===== config.mk =====
export PLATFORM = asap7
export DESIGN_NAME = rx_frame_stat_gen_flat
export DESIGN_NICKNAME = d
export VERILOG_FILES = /design/src/rtl/rx_frame_stat_gen_if.sv /design/src/rtl/rx_frame_stat_gen.sv /design/src/flat_wrapper.sv
export SDC_FILE = /design/constraint.sdc
export NUM_CORES = 1
export LEC_CHECK = 0
export ABC_AREA = 1
export BUFFER_PORTS_ARGS = -buffer_cell BUFx2_ASAP7_75t_R
export CORE_MARGIN = 1.5
export CORE_UTILIZATION = 57
export CORNER = BC
export CTS_CLUSTER_DIAMETER = 25
export DETAILED_ROUTE_END_ITERATION = 6
export PLACE_DENSITY_LB_ADDON = 0.12
export RECOVER_POWER = 100
export SKIP_LAST_GASP = 1
export SLEW_MARGIN = 20
export SYNTH_ARGS = -nofsm -noshare
export SYNTH_HDL_FRONTEND = slang
export SYNTH_SLANG_ARGS = --single-unit

===== constraint.sdc =====
# times in ps, capacitances in fF
create_clock -name clk -period 630 [get_ports clk]
set_input_delay 157.5 -clock clk [delete_from_list [all_inputs] [get_ports clk]]
set_output_delay 157.5 -clock clk [all_outputs]
set_load 2 [all_outputs]

===== src/rtl/rx_frame_stat_gen_if.sv =====
// Receive-side frame bus plus the per-frame statistics outputs.
// The master drives the byte stream; the slave (statistics block)
// returns the strobe, the event flags and the counter-update vector.
interface rx_frame_stat_gen_if #(
   parameter int VEC_NUM = 4
);
   logic                   rx_dv;
   logic                   rx_sof;
   logic                   rx_eof;
   logic [7:0]             rx_data;
   logic                   rx_err;
   logic                   rx_crc_ok;
   logic                   stat_chk;
   logic [63:0]            stat_bit;
   logic [36*VEC_NUM-1:0]  stat_vec;

   modport master (
      output rx_dv, rx_sof, rx_eof, rx_data, rx_err, rx_crc_ok,
      input  stat_chk, stat_bit, stat_vec
   );

   modport slave (
      input  rx_dv, rx_sof, rx_eof, rx_data, rx_err, rx_crc_ok,
      output stat_chk, stat_bit, stat_vec
   );
endinterface


===== src/rtl/rx_frame_stat_gen.sv =====
// Per-frame receive statistics generator.
// Tracks one frame at a time (length, destination-address class, sticky
// PHY error) and, one cycle after the frame closes, emits a strobe with
// a 64-bit event-flag word and a list of {index, value} counter updates.
module rx_frame_stat_gen #(
   parameter int MAX_LEN = 1518,
   parameter int MIN_LEN = 64,
   parameter int VEC_NUM = 4
) (
   input  logic               clk,
   input  logic               rst,
   input  logic               clr_in,
   rx_frame_stat_gen_if.slave bus
);

   localparam int          VW    = 36 * VEC_NUM;
   localparam logic [31:0] MIN_L = 32'(MIN_LEN);
   localparam logic [31:0] MAX_L = 32'(MAX_LEN);

   typedef enum logic [1:0] {IDLE, DA, BODY} state_t;

   state_t        state, state_nx;
   logic [15:0]   cnt;
   logic          all_ff;
   logic          da_mc;
   logic          err_stk;

   logic          start_p0, cont_p0, trunc_p0, vld_p0;
   logic [15:0]   b_cnt;
   logic          b_ff, b_mc, b_err;
   logic [15:0]   len_p0;
   logic [63:0]   bits_p0;

   logic          vld_p1;
   logic [63:0]   stat_bit_p1;
   logic [VW-1:0] stat_vec_p1;

   function automatic logic [15:0] sat_inc(input logic [15:0] v);
      return (v == 16'hFFFF) ? v : v + 16'd1;
   endfunction

   function automatic logic [63:0] make_bits(input logic [15:0] len,
                                             input logic ff, mc, err,
                                             input logic crc_bad, trunc);
      logic [31:0] l;
      logic        bc, mcst;
      logic [63:0] b;
      l    = {16'd0, len};
      b    = '0;
      // Fewer than six address bytes seen means the frame is unicast.
      bc   = (l >= 32'd6) & ff;
      mcst = (l >= 32'd6) & ~ff & mc;
      b[0]  = 1'b1;
      b[1]  = ~trunc & ~crc_bad & ~err & (l >= MIN_L) & (l <= MAX_L);
      b[2]  = crc_bad;
      b[3]  = err;
      b[4]  = (l < MIN_L);
      b[5]  = (l > MAX_L);
      b[6]  = bc;
      b[7]  = mcst;
      b[8]  = ~bc & ~mcst;
      b[9]  = (l == 32'd64);
      b[10] = (l >= 32'd65)   & (l <= 32'd127);
      b[11] = (l >= 32'd128)  & (l <= 32'd255);
      b[12] = (l >= 32'd256)  & (l <= 32'd511);
      b[13] = (l >= 32'd512)  & (l <= 32'd1023);
      b[14] = (l >= 32'd1024) & (l <= MAX_L);
      b[15] = trunc;
      return b;
   endfunction

   function automatic logic [VW-1:0] make_vec(input logic [63:0] b,
                                              input logic [15:0] len);
      logic [255:0]  all4;
      logic [35:0]   e0, e1, e2, e3;
      logic [VW-1:0] v;
      e0   = {4'd1, 16'd0, len};
      e1   = b[1] ? {4'd2, 16'd0, len} : 36'd0;
      e2   = b[2] ? {4'd3, 16'd0, len} : 36'd0;
      e3   = (b[6] | b[7]) ? {4'd4, 32'd1} : 36'd0;
      all4 = {112'd0, e3, e2, e1, e0};
      v    = '0;
      for (int i = 0; i < VW; i++) begin
         v[i] = (i < 144) ? all4[i[7:0]] : 1'b0;
      end
      return v;
   endfunction

   // Classify the current byte and form the closing-frame summary.
   always_comb begin
      start_p0 = bus.rx_dv & bus.rx_sof & ~clr_in;
      cont_p0  = bus.rx_dv & ~bus.rx_sof & ~clr_in & (state != IDLE);
      trunc_p0 = start_p0 & (state != IDLE);
      b_cnt    = cnt;
      b_ff     = all_ff;
      b_mc     = da_mc;
      b_err    = err_stk;
      if (start_p0) begin
         b_cnt = 16'd1;
         b_ff  = (bus.rx_data == 8'hFF);
         b_mc  = bus.rx_data[0];
         b_err = bus.rx_err;
      end else if (cont_p0) begin
         b_cnt = sat_inc(cnt);
         b_ff  = (cnt < 16'd6) ? (all_ff & (bus.rx_data == 8'hFF)) : all_ff;
         b_err = err_stk | bus.rx_err;
      end
      vld_p0 = trunc_p0 | (bus.rx_eof & ((start_p0 & (state == IDLE)) | cont_p0));
      // A restart closes the old frame as it stood before this byte.
      if (trunc_p0) begin
         len_p0  = cnt;
         bits_p0 = make_bits(cnt, all_ff, da_mc, err_stk, 1'b0, 1'b1);
      end else begin
         len_p0  = b_cnt;
         bits_p0 = make_bits(b_cnt, b_ff, b_mc, b_err, ~bus.rx_crc_ok, 1'b0);
      end
   end

   // Next-state logic; a restart that also carries eof leaves no open frame.
   always_comb begin
      state_nx = state;
      if (clr_in) begin
         state_nx = IDLE;
      end else if (start_p0) begin
         state_nx = bus.rx_eof ? IDLE : DA;
      end else if (cont_p0) begin
         if (bus.rx_eof)            state_nx = IDLE;
         else if (b_cnt >= 16'd6)   state_nx = BODY;
         else                       state_nx = DA;
      end
   end

   // FSM state register.
   always_ff @(posedge clk or posedge rst) begin
      if (rst) state <= IDLE;
      else     state <= state_nx;
   end

   // Running frame length, address-class tracking and sticky error.
   always_ff @(posedge clk or posedge rst) begin
      if (rst) begin
         cnt     <= '0;
         all_ff  <= 1'b0;
         da_mc   <= 1'b0;
         err_stk <= 1'b0;
      end else if (clr_in) begin
         cnt     <= '0;
         all_ff  <= 1'b0;
         da_mc   <= 1'b0;
         err_stk <= 1'b0;
      end else if (start_p0 | cont_p0) begin
         cnt     <= b_cnt;
         all_ff  <= b_ff;
         da_mc   <= b_mc;
         err_stk <= b_err;
      end
   end

   // ---- p0 -> p1: register the frame summary; outputs hold between strobes.
   always_ff @(posedge clk or posedge rst) begin
      if (rst) begin
         vld_p1      <= 1'b0;
         stat_bit_p1 <= '0;
         stat_vec_p1 <= '0;
      end else begin
         vld_p1 <= vld_p0;
         if (vld_p0) begin
            stat_bit_p1 <= bits_p0;
            stat_vec_p1 <= make_vec(bits_p0, len_p0);
         end
      end
   end

   assign bus.stat_chk = vld_p1;
   assign bus.stat_bit = stat_bit_p1;
   assign bus.stat_vec = stat_vec_p1;

endmodule


===== src/flat_wrapper.sv =====
// flat-port wrapper written by rule: the top's interface ports become plain ports
module rx_frame_stat_gen_flat 
#(
   parameter int MAX_LEN = 1518,
   parameter int MIN_LEN = 64,
   parameter int VEC_NUM = 4
)
  (clk, rst, clr_in, bus_rx_dv, bus_rx_sof, bus_rx_eof, bus_rx_data, bus_rx_err, bus_rx_crc_ok, bus_stat_chk, bus_stat_bit, bus_stat_vec);
  rx_frame_stat_gen_if #(.VEC_NUM(VEC_NUM)) bus_i ();
  input  logic clk;
  input  logic rst;
  input  logic clr_in;
  input wire logic [$bits(bus_i.rx_dv)-1:0] bus_rx_dv;
  input wire logic [$bits(bus_i.rx_sof)-1:0] bus_rx_sof;
  input wire logic [$bits(bus_i.rx_eof)-1:0] bus_rx_eof;
  input wire logic [$bits(bus_i.rx_data)-1:0] bus_rx_data;
  input wire logic [$bits(bus_i.rx_err)-1:0] bus_rx_err;
  input wire logic [$bits(bus_i.rx_crc_ok)-1:0] bus_rx_crc_ok;
  output wire logic [$bits(bus_i.stat_chk)-1:0] bus_stat_chk;
  output wire logic [$bits(bus_i.stat_bit)-1:0] bus_stat_bit;
  output wire logic [$bits(bus_i.stat_vec)-1:0] bus_stat_vec;
  assign bus_i.rx_dv = bus_rx_dv;
  assign bus_i.rx_sof = bus_rx_sof;
  assign bus_i.rx_eof = bus_rx_eof;
  assign bus_i.rx_data = bus_rx_data;
  assign bus_i.rx_err = bus_rx_err;
  assign bus_i.rx_crc_ok = bus_rx_crc_ok;
  assign bus_stat_chk = bus_i.stat_chk;
  assign bus_stat_bit = bus_i.stat_bit;
  assign bus_stat_vec = bus_i.stat_vec;
  rx_frame_stat_gen #(.MAX_LEN(MAX_LEN), .MIN_LEN(MIN_LEN), .VEC_NUM(VEC_NUM)) u_core (.clk(clk), .rst(rst), .clr_in(clr_in), .bus(bus_i));
endmodule

======== Yosys cells after proc, flatten, opt, wreduce, memory -nomap -nowiden ========
Cells that the tools add are included.
storage, ports and cells
  register bits ........................... 211
  input port bits ......................... 16
  output and inout port bits .............. 209
  word-level logic and storage cells ...... 119
operators by class
  add/subtract/negate cells ............... 1
  $lt $le $gt $ge ......................... 29
  equal/unequal tests ..................... 4
  mux-type cells .......................... 28
  bitwise logic cells ..................... 45
  reductions and logical operators ........ 4
operators with widths
  kind                                                                                   count
  16-bit 2-to-1 mux                                                                      7
  34-bit 2-to-1 mux                                                                      2
  16-bit by 3-bit greater-or-equal comparator with 1-bit output, second input constant   3
  16-bit by 7-bit greater-or-equal comparator with 1-bit output, second input constant   3
  35-bit 2-to-1 mux                                                                      1
  16-bit by 7-bit == test with 1-bit output, second input constant                       2
  16-bit by 10-bit greater-or-equal comparator with 1-bit output, second input constant  2
  16-bit by 11-bit greater-or-equal comparator with 1-bit output, second input constant  2
  16-bit by 8-bit greater-or-equal comparator with 1-bit output, second input constant   2
  16-bit by 9-bit greater-or-equal comparator with 1-bit output, second input constant   2
  16-bit by 11-bit > comparator with 1-bit output, second input constant                 2
  16-bit by 10-bit less-or-equal comparator with 1-bit output, second input constant     2
  16-bit by 11-bit less-or-equal comparator with 1-bit output, second input constant     2
  16-bit by 7-bit less-or-equal comparator with 1-bit output, second input constant      2
  16-bit by 8-bit less-or-equal comparator with 1-bit output, second input constant      2
  16-bit by 9-bit less-or-equal comparator with 1-bit output, second input constant      2
  16-bit by 7-bit < comparator with 1-bit output, second input constant                  2
  1-bit bitwise AND                                                                      30
  16-bit by 1-bit adder with 16-bit output, second input constant                        1
  16-bit == test, second input constant                                                  1
  16-bit by 3-bit < comparator with 1-bit output, second input constant                  1
  1-bit 2-to-1 mux                                                                       13
  2-bit 2-to-1 mux                                                                       5
  1-bit NOT                                                                              10
  5 further kinds                                                                        10

======== Depth between registers and ports, before layout ========
Gate-level depths: netlist of run 1.
  word-level depth ........................ 14
  gate-level depth with buffers ........... 16

======== Least setup slack after synthesis of run 1 ========
Ideal clock, no wire load.
  path kind ............................... input to register
  start ................................... input clr_in
  end ..................................... register u_core.stat_vec_p1[45] (netlist: u_core.bus.stat_vec[45])
  setup time .............................. 15.3 ps
  arrival time ............................ 381.4 ps
  path slack .............................. 233.3 ps
  stages on the path ...................... 14
  buffers on the path ..................... 2
  cells stage by stage .................... BUFx6f > NOR2x2 > NAND3x2 > NOR2x2 > NAND3x2 > OAI21x1 > NAND2x2 > NOR2x2 > NAND2x2 > NOR2x2 > NOR2x2 > OAI21x1 > BUFx6f > OAI21x1
between the ends
  cells in the longest elaborated chain, start to end .. 11
  elaborated cells between the ends (all ways) .. 22
  those cells by class .................... order compare (2); mux (7); bitwise (13)
ends and longest elaborated chain
  what                                                                                                    line                                              text
  start: declaration                                                                                      flat_wrapper.sv:12                                input logic clr_in;
  1-bit NOT *                                                                                             rx_frame_stat_gen.sv:91, rx_frame_stat_gen.sv:92
  branches (longest 10 deep; another with 16-bit by 7-bit greater-or-equal comparator with 1-bit output)  -
  end signal: assignment                                                                                  rx_frame_stat_gen.sv:169                          stat_vec_p1 <= make_vec(bits_p0, len_p0);
  end: declaration                                                                                        rx_frame_stat_gen.sv:36                           logic [VW-1:0] stat_vec_p1;
Mark *: on every way between the ends.
A chain may end at the register's enable or synchronous reset.

======== Worst setup path after layout of run 1 ========
  start ................................... input clr_in
  end ..................................... register u_core.stat_vec_p1[46] (netlist: u_core.bus.stat_vec[46])
The elaborated chain is that of the path after synthesis.

==> run metrics, run 1 <==
status finished clean; worst r2r src u_core.state[1]; Post-DP HPWL ~1500 microns; Slew Limit Fails 0; hold path start u_core.bus.stat_bit[0]; CTS tree built; share of layout cells above drive strength 1 a little under a fifth; port bufs 81; final std cells w/o fill 951; Setup CP Type in -> reg; post-synth top area share between 30 and 40%; Peak VDD IR ~1.3 mV; Max-Cap Viols 0; flops & latches, synth 82; RSZ-0062 raised after global routing no; Post-synth ARST share 100%; CP required 662 ps; Tcrit/Tclk final roughly 80%; root buffer cell BUFx4; top cell type by total area after synthesis DFFASRHQNx1; reg-to-reg slack, setup between 200 and 300 ps; hold path cells 1; WL per Instance slightly below 2 microns; CP max FO 23; DRT Wirelength around 1900 microns; worst-case clock buffer depth 2; synthesized area per cell roughly 0.12 sq um; post-CTS sizing 0; Horiz. Die Dim roughly 15 microns; Worst setup EP type register; vias in the first global route around 5.4k; first-pass GRT wire length 2830 microns; die footprint roughly 230 sq um; Placed Cells about 940; TritonCTS buffer count 9; clock-pin slew on the worst setup and hold paths 18 ps; Peak Freq 1950 MHz; Skew-Pair Late Insertion Delay 48 ps; DRC marker count from the first detailed-route iteration roughly 140; antenna viol nets, final 0; GRT Total Usage approximately a tenth; placed cell area ~90 sq um; # clock sinks between 80 and 90; cell with the most instances after synthesis BUFx2; H-tree depth 3; Core Area between 100 and 150 sq um; startpoint types input pin; Area contributors post-synth DFFASRHQNx1 36%, BUFx2 14%, INVx1 6.1%; Max-slew headroom between 20 and 30%; FILL cells 843; area grow syn2layout 8.16%; via count between 5k and 6k; Final Total Pwr 358 uW; sequential element share of the synthesized area 36.3%; ant diodes 0; Die H 15.3 microns; DR vias/cell 6.14; Starting Density between 50% and 60%; # IOs 225; reg2reg path depth 12; num rows 44; Total Neg Setup Slack 0 ps; GP Congestion between 0.5 and 0.6; TritonRoute pass-1 iters 2; # setup viols final 0; Synth cell types 42; Cells after Synth 711; hold slack around 39 ps; crit path DAT between 500 and 600 ps; Fin. Hold Viols 0; hold endpoint u_core.bus.stat_bit[0]; Cell Area, Synth 85.7 sq um; dominant synthesized flop cell DFFASRHQNx1; Yosys warning count 1; Worst-Margin Slew 231 ps; reg2reg end u_core.bus.stat_vec[46]; most common library cells after synthesis 162 x BUFx2, 120 x INVx1, 82 x DFFASRHQNx1; Hold Buf Count CTS 0; largest net degree at the start of global routing 50; Layout Nets roughly 900; Post CTS Setup Buffer Count 0; final clock skew around 3.9 ps; fin crit period around 510 ps; Pwr Density slightly below 4000 nW/um^2; Lkg Pwr around 43 nW; grt total ovfl 0; drc violations 0; Hold Path Class reg -> reg; fin area roughly 93 sq um
==> metrics by stage <==
step	setup WS [ps]	util, %
finish	116	63.9
global route	99.2	63.9
CTS	181	64.3
detailed placement	131	63.1
global placement	137	63.1
floorplan	233	-
==> report_power, final <==
group	switching (mW)	internal (mW)
combinational	0.0608	0.0266
clock	0.0642	0.0655
sequential	0.00503	0.136
==> state kept, by name, indices dropped and copies added (netlist names) <==
| signal | cells |
|---|---|
| u_core.bus.stat_vec | 44 |
| u_core.bus.stat_bit | 16 |
| u_core.cnt | 16 |
| u_core.state | 2 |
| u_core.all_ff | 1 |
| u_core.bus.stat_chk | 1 |
| u_core.da_mc | 1 |
| u_core.err_stk | 1 |
==> cells by family (layout without fill, tap and decap cells) <==
logic type             Yosys count  after routing  synth area share [%]
AND/OR/NAND/NOR                193            193                  23.2
other                            2            225                 0.102
flip-flops                      82             82                  36.3
buffers and inverters          293            222                  21.3
XOR/XNOR                         8              8                  1.51
AO/OA/AOI/OAI                  133            133                  17.7
==> layout by cell type, fill, tap and decap left out, types with 2 or more instances in the layout <==
cell / netlist / routed
OA21x2: 8 / 8
NAND3x1: 7 / 8
NAND2x1: 59 / 62
NAND2x2: 8 / 5
AO21x1: 24 / 24
TIEHIx1: 1 / 82
AND4x1: 4 / 4
OAI21x1: 38 / 38
BUFx12: 0 / 2
BUFx4: 1 / 9
NOR2x2: 15 / 13
OR4x1: 2 / 2
OA211x2: 2 / 2
AND5x1: 2 / 2
AOI21x1: 30 / 30
INVx1: 120 / 121
AND2x2: 20 / 20
AOI22x1: 2 / 2
XOR2x2: 6 / 6
AND3x1: 13 / 13
NOR3x1: 4 / 4
AO32x1: 14 / 14
NOR2x1: 52 / 54
INVx2: 3 / 2
TIELOx1: 1 / 143
BUFx2: 162 / 85
AO22x1: 11 / 11
DFFASRHQNx1: 82 / 82
==> per-layer routing <==
metal / vias up / wire length, microns / track usage (%)
M1: 2139 / - / -
M2: 3059 / 665 / 21.0
M3: 490 / 902 / 19.5
M4: 151 / 182 / 2.74
M5: 0 / 118 / 3.53
M6: 0 / 0 / 0
M7: - / 0 / 0
==> area by class of cell <==
class / count / area (sq um) / share of cell area [%]
Multi-Input combinational cell: 334 / 35.9 / 38.7
Inverter: 124 / 5.48 / 5.91
Sequential cell: 82 / 31.1 / 33.5
Clock inverter: 1 / 0.0875 / 0.0944
Timing Repair Buffer: 84 / 6.12 / 6.60
Tap cell: 88 / 2.57 / 2.77
Tie cell: 225 / 9.84 / 10.6
Clock buffer: 13 / 1.63 / 1.76
==> worst max path at each step <==
stage,startpoint,endpoint,depth (start not counted)
6_report,clr_in,u_core.bus.stat_vec[46],13
5_1_grt,clr_in,u_core.bus.stat_vec[46],13
4_1_cts,clr_in,u_core.bus.stat_vec[46],13
3_5_place_dp,clr_in,u_core.bus.stat_vec[44],13
3_3_place_gp,clr_in,u_core.bus.stat_vec[45],13
2_1_floorplan,clr_in,u_core.bus.stat_vec[45],14
==> worst max-delay path: stages <==
cell and delay, ps:
BUFx2 27, INVx1 36, NAND2x1 32, NOR2x1 59
INVx2 64, OAI21x1 24, NOR2x2 17, NOR2x1 13
NAND2x1 15, NOR2x1 17, AOI21x1 14, OAI21x1 39
OAI21x1 17
No activity file was read; power rests on OpenSTA's default activity.
==> run 2: changes to the inputs <==
CORE_UTILIZATION = 53   (was 57)
clock period = 530 ps   (was 630 ps; I/O delays follow)
==> run metrics, run 2 (synthesis results as in run 1) <==
H-tree depth 3 (unchanged); Layout Nets 879 (+0.34%); grt total ovfl 0 (unchanged); DRC marker count from the first detailed-route iteration 139 (-2.1%); Placed Cells 944 (+0.75%); Hold Path Class reg -> reg; Slew Limit Fails 0 (unchanged); DR vias/cell 6.11 (-0.49%); max FFs per register 44 (unchanged); placed cell area 91.9 sq um (+0.41%); ant diodes 0 (unchanged); Worst-Margin Slew 260 ps (+29.4 ps); hold path start u_core.bus.stat_bit[0]; # clock sinks 82 (unchanged); Worst setup EP type register; reg2reg path depth 12 (unchanged); M2 wire length 688 microns (+3.5%); fin crit period between 400 and 500 ps; Pwr Density 4640 nW/um^2 (+20%); Starting Density 54.4% (-4.7 points); largest net degree at the start of global routing 44 (-12%); Horiz. Die Dim 15.7 microns (+3.0%); drc violations 0 (unchanged); Total Neg Setup Slack 0 ps (unchanged); Hold Buf Count CTS 0 (unchanged); Peak VDD IR 1.66 mV (+25%); worst r2r src u_core.state[1]; Skew-Pair Late Insertion Delay 49 ps (about the same); GRT Total Usage 9.46% (-0.12 points); commonest non-fill, non-tap cell in the layout TIELOx1; vias in the first global route 5499 (+1.6%); status finished clean; area grow syn2layout 8.37%; Lkg Pwr 42.9 nW (+0.26%); root buffer cell BUFx4; clock-pin slew on the worst setup and hold paths 18 ps (about the same); fin area 92.9 sq um (+0.19%); hold path cells 1 (unchanged); num rows 46 (+4.5%); CTS tree built; TritonRoute pass-1 iters 4 (+2); Tcrit/Tclk final between 80 and 90%; Core Area 158 sq um (+8.7%); Peak Freq approximately 2300 MHz; die footprint 247 sq um (+6.1%); hold slack 37.5 ps (-1.03 ps); DRT Wirelength 1950 microns (+4.2%); commonest non-fill, non-tap cells in the layout 143 x TIELOx1, 122 x INVx1, 88 x BUFx2, 82 x DFFASRHQNx1, 82 x TIEHIx1; CP max FO 17 (-26%); Post-DP HPWL 1580 microns (+3.2%); hold endpoint u_core.bus.stat_bit[0]; via count 5859 (+0.34%); antenna viol nets, final 0 (unchanged); reg-to-reg slack, setup 175 ps (-100 ps); TritonCTS buffer count 9 (unchanged); Post CTS Setup Buffer Count 0 (unchanged); Max-Cap Viols 0 (unchanged); # setup viols final 0 (unchanged); Max-slew headroom 18.7% (-9.2 points); GP Congestion 0.561 (-5.4%); Die H 15.7 microns (+3.0%); crit path DAT 469 ps (-77 ps); CP required 562 ps (-100 ps); final clock skew 3.62 ps (-0.232 ps); reg2reg end u_core.bus.stat_vec[40]; port bufs 81 (unchanged); final std cells w/o fill 959 (+0.84%); Setup CP Type in -> reg; first-pass GRT wire length 2970 microns (+5.1%); worst-case clock buffer depth 2 (unchanged); # IOs 225 (unchanged); wire length on M3 923 microns (+2.3%); startpoint types input pin; share of layout cells above drive strength 1 18.7% (-0.087 points); post-CTS sizing 0 (unchanged); RSZ-0062 raised after global routing no; DR WL M4 206 microns (+13%); Fin. Hold Viols 0 (unchanged); WL per Instance 2.03 microns (+3.3%)
## run 2: cell types whose count changed in the layout (fill, tap and decap cells not counted)
cell	delta
NAND2x1	+1
BUFx8	+2
BUFx12	-1
NOR3x1	+1
INVx4	-1
INVx1	+1
INVx2	-1
BUFx2	+3
NOR2x2	-1
NOR2x1	+1
INVx3	+1
NAND2x2	-1
NOR3x2	-1
## run 2: worst max path at each step
| stage | slack (ps) | startpoint | depth (start not counted) | endpoint |
|---|---|---|---|---|
| floorplan | 158 | clr_in | 14 | u_core.bus.stat_vec[45] |
| global placement | 96 | clr_in | 13 | u_core.bus.stat_vec[39] |
| detailed placement | 91 | clr_in | 13 | u_core.bus.stat_vec[46] |
| CTS | 140 | clr_in | 13 | u_core.bus.stat_vec[40] |
| global route | 84 | clr_in | 13 | u_core.bus.stat_vec[43] |
| finish | 94 | clr_in | 13 | u_core.bus.stat_vec[40] |
## run 2: layout make-up
class,count,area (sq um)
fillers,942,64.7
multi-input cells,334,35.6
flip-flops and latches,82,31.1
tie cells,225,9.84
repair buffers,87,6.34
inverters,124,5.47
well taps,92,2.68
clock buffers,14,1.75
clock inverters,1,0.0729
## run 2: metal layers
metal / vias to the layer above / track usage, % / part of all wire, %
M1: 2147 / - / -
M2: 3075 / 20.5 / 35
M3: 488 / 19.2 / 47
M4: 149 / 2.99 / 11
M5: 0 / 3.37 / 6.6
M6: 0 / 0 / 0
M7: - / 0 / 0
## run 2: where the power goes
part | leakage [nW] | internal (mW) | switching (mW) | total, mW
Clock | 1.46 | 0.0818 | 0.0769 | 0.159
Combinational | 32.9 | 0.0318 | 0.0726 | 0.104
Sequential | 8.47 | 0.162 | 0.00601 | 0.168
Total | 42.9 | 0.276 | 0.156 | 0.431
## run 2: critical path, stage by stage
cell,delay [ps]
BUFx2,24
INVx1,41
NAND2x1,25
NOR2x2,11
INVx1,43
BUFx2,40
NAND2x1,27
NOR2x2,14
NAND2x1,20
NOR2x2,14
NOR2x2,10
OAI21x1,34
OAI21x1,17
## run 2: through the flow
| stage | util (%) | worst slack (ps) | power, mW |
|---|---|---|---|
| after detailed placement | 58.3 | 90.5 | 0.277 |
| final | 58.9 | 93.6 | 0.431 |
| after global routing | 58.9 | 84.5 | 0.448 |
| after floorplan | - | 158 | 0.275 |
| after global placement | 58.3 | 96.5 | 0.276 |
| after CTS | 59.5 | 140 | 0.434 |
==> run 3: changes to the inputs <==
CORE_UTILIZATION = 48   (was 53)
clock period = 360 ps   (was 530 ps; I/O delays follow)
==> run metrics, run 3 (synthesis results as in run 1) <==
share of layout cells above drive strength 1 20.8% (+2.2 points); RSZ-0062 raised after global routing no; crit-path leading delay family simple AND/OR/NAND/NOR gates; Lkg Pwr 44.9 nW (+4.7%); Worst setup EP type register; fin area 94.8 sq um (+2.0%); clock-pin slew on the worst setup and hold paths 19 ps (about the same); pre-CTS setup slack -2.51 ps (-93.0 ps); CP required 403 ps (-159 ps); fin crit period between 300 and 400 ps; worst setup path endpoint u_core.bus.stat_vec[39]; TritonCTS buffer count 9 (unchanged); status finished clean; Peak VDD IR 2.24 mV (+35%); Fin. Hold Viols 0 (unchanged); Hold Buf Count CTS 0 (unchanged); Post-DP HPWL 1630 microns (+3.3%); Total Neg Setup Slack 0 ps (unchanged); vias in the first global route 5725 (+4.1%); CP max FO 12 (-5); setup ws final 20.3 ps (-73.3 ps); Skew-Pair Late Insertion Delay 49 ps (about the same); CTS tree built; worst r2r src u_core.cnt[1]; # clock sinks 82 (unchanged); GRT Total Usage 8.88% (-0.59 points); root buffer cell BUFx4; antenna viol nets, final 0 (unchanged); post-CTS sizing 0 (unchanged); CP peak stage delay 62 ps (+19 ps); Placed Cells 966 (+2.3%); largest net degree at the start of global routing 40 (-9.1%); max layer used M5; WL per Instance 2.02 microns (-0.74%); Max-slew headroom 21.8% (+3.1 points); wire length on M3 949 microns (+2.8%); commonest non-fill, non-tap cells in the layout 143 x TIELOx1, 120 x INVx1, 92 x BUFx2, 82 x DFFASRHQNx1, 82 x TIEHIx1; drc violations 0 (unchanged); Peak Freq 2940 MHz; Final Core Density 53.7% (-5.2 points); worst path bufs/invs 1 (-3); Hold Path Class reg -> reg; H-tree depth 3 (unchanged); Core Area 176 sq um (+12%); final clock skew 3.39 ps (-0.226 ps); startpoint types register; Layout Nets 895 (+1.8%); Starting Density 48.6% (-5.8 points); max FFs per register 44 (unchanged); Setup CP Type reg -> reg; ant diodes 0 (unchanged); # IOs 225 (unchanged); Tcrit/Tclk final 94.4%; worst-case clock buffer depth 2 (unchanged); DRC marker count from the first detailed-route iteration 90 (-35%); via count 5974 (+2.0%); GP Congestion 0.576 (+2.7%); critical-path cell list NOR2x2, NAND2x2, NOR2x2, AOI21x1, NAND3x1, NAND2x1, NOR2x2, NAND2x1, NOR2x2, INVx3, NOR2x1, OAI21x1, OAI21x1; Die H 16.4 microns (+4.1%); grt total ovfl 0 (unchanged); first-pass GRT wire length 3000 microns (+0.91%); Worst path slowest cell DFFASRHQNx1; Worst-Margin Slew 250 ps (-10.0 ps); reg2reg path depth 13 (+1); commonest non-fill, non-tap cell in the layout TIELOx1; reg-to-reg slack, setup 20 ps (-155 ps); placed cell area 93.7 sq um (+1.9%); # setup viols final 0 (unchanged); reg2reg end u_core.bus.stat_vec[39]; Slew Limit Fails 0 (unchanged); DR vias/cell 6.09 (-0.32%); TritonRoute pass-1 iters 4 (unchanged); DRT Wirelength 1980 microns (+1.5%); Post CTS Setup Buffer Count 0 (unchanged); CP Depth 13 (unchanged); num rows 49 (+6.5%); M2 wire length 721 microns (+4.8%); Max-Cap Viols 0 (unchanged); crit path DAT 383 ps (-86 ps); Horiz. Die Dim 16.4 microns (+4.1%); CP dominant cell by count NOR2x2; final std cells w/o fill 981 (+2.3%); port bufs 81 (unchanged); die footprint 268 sq um (+8.4%); crit path launch u_core.cnt[1]; area grow syn2layout 10.6%; Pwr Density 6760 nW/um^2 (+46%); DR WL M4 198 microns (-3.9%)
run 3: changes by cell type in the layout (fill, tap and decap cells not counted), moves of 2 or more:
| cell | before | now |
|---|---|---|
| BUFx3 | 0 | 10 |
| BUFx8 | 3 | 1 |
| INVx1 | 122 | 120 |
| INVx2 | 1 | 3 |
| NAND2x2 | 4 | 6 |
| BUFx2 | 88 | 92 |
| NAND2x1 | 63 | 61 |
run 3: layout make-up:
type / count / area [sq um]
Fill cell: 1055 / 81.7
Clock buffer: 12 / 1.56
Inverter: 124 / 5.50
Multi-Input combinational cell: 334 / 36.0
Tap cell: 98 / 2.86
Tie cell: 225 / 9.84
Timing Repair Buffer: 103 / 7.73
Sequential cell: 82 / 31.1
Clock inverter: 3 / 0.248
run 3: worst min path at each step:
| stage | from | end | cells past startpoint |
|---|---|---|---|
| global placement | u_core.bus.stat_bit[0] | u_core.bus.stat_bit[0] | 1 |
| detailed placement | u_core.bus.stat_bit[0] | u_core.bus.stat_bit[0] | 1 |
| finish | u_core.bus.stat_bit[0] | u_core.bus.stat_bit[0] | 1 |
| CTS | u_core.bus.stat_bit[0] | u_core.bus.stat_bit[0] | 1 |
| floorplan | u_core.bus.stat_bit[0] | u_core.bus.stat_bit[0] | 1 |
| global route | u_core.bus.stat_vec[9] | u_core.bus.stat_vec[9] | 1 |
run 3: power breakdown:
| group | total [mW] | switching, mW | internal (mW) |
|---|---|---|---|
| combinational | 0.157 | 0.108 | 0.0489 |
| clock | 0.237 | 0.122 | 0.115 |
| sequential | 0.247 | 0.00857 | 0.238 |
| total | 0.641 | 0.239 | 0.402 |
run 3: metrics by stage:
step | hold WS [ps] | total power [mW]
global placement | 37.4 | 0.410
floorplan | 36.0 | 0.405
global route | 39.2 | 0.665
CTS | 38.1 | 0.645
finish | 38.3 | 0.641
detailed placement | 37.9 | 0.411
run 3: per-layer routing:
layer  track usage, %  up-vias
M3               18.4      434
M4               3.19      151
M1                  -     2178
M6                  0        0
M5               2.44        0
M7                  0        -
M2               19.3     3211
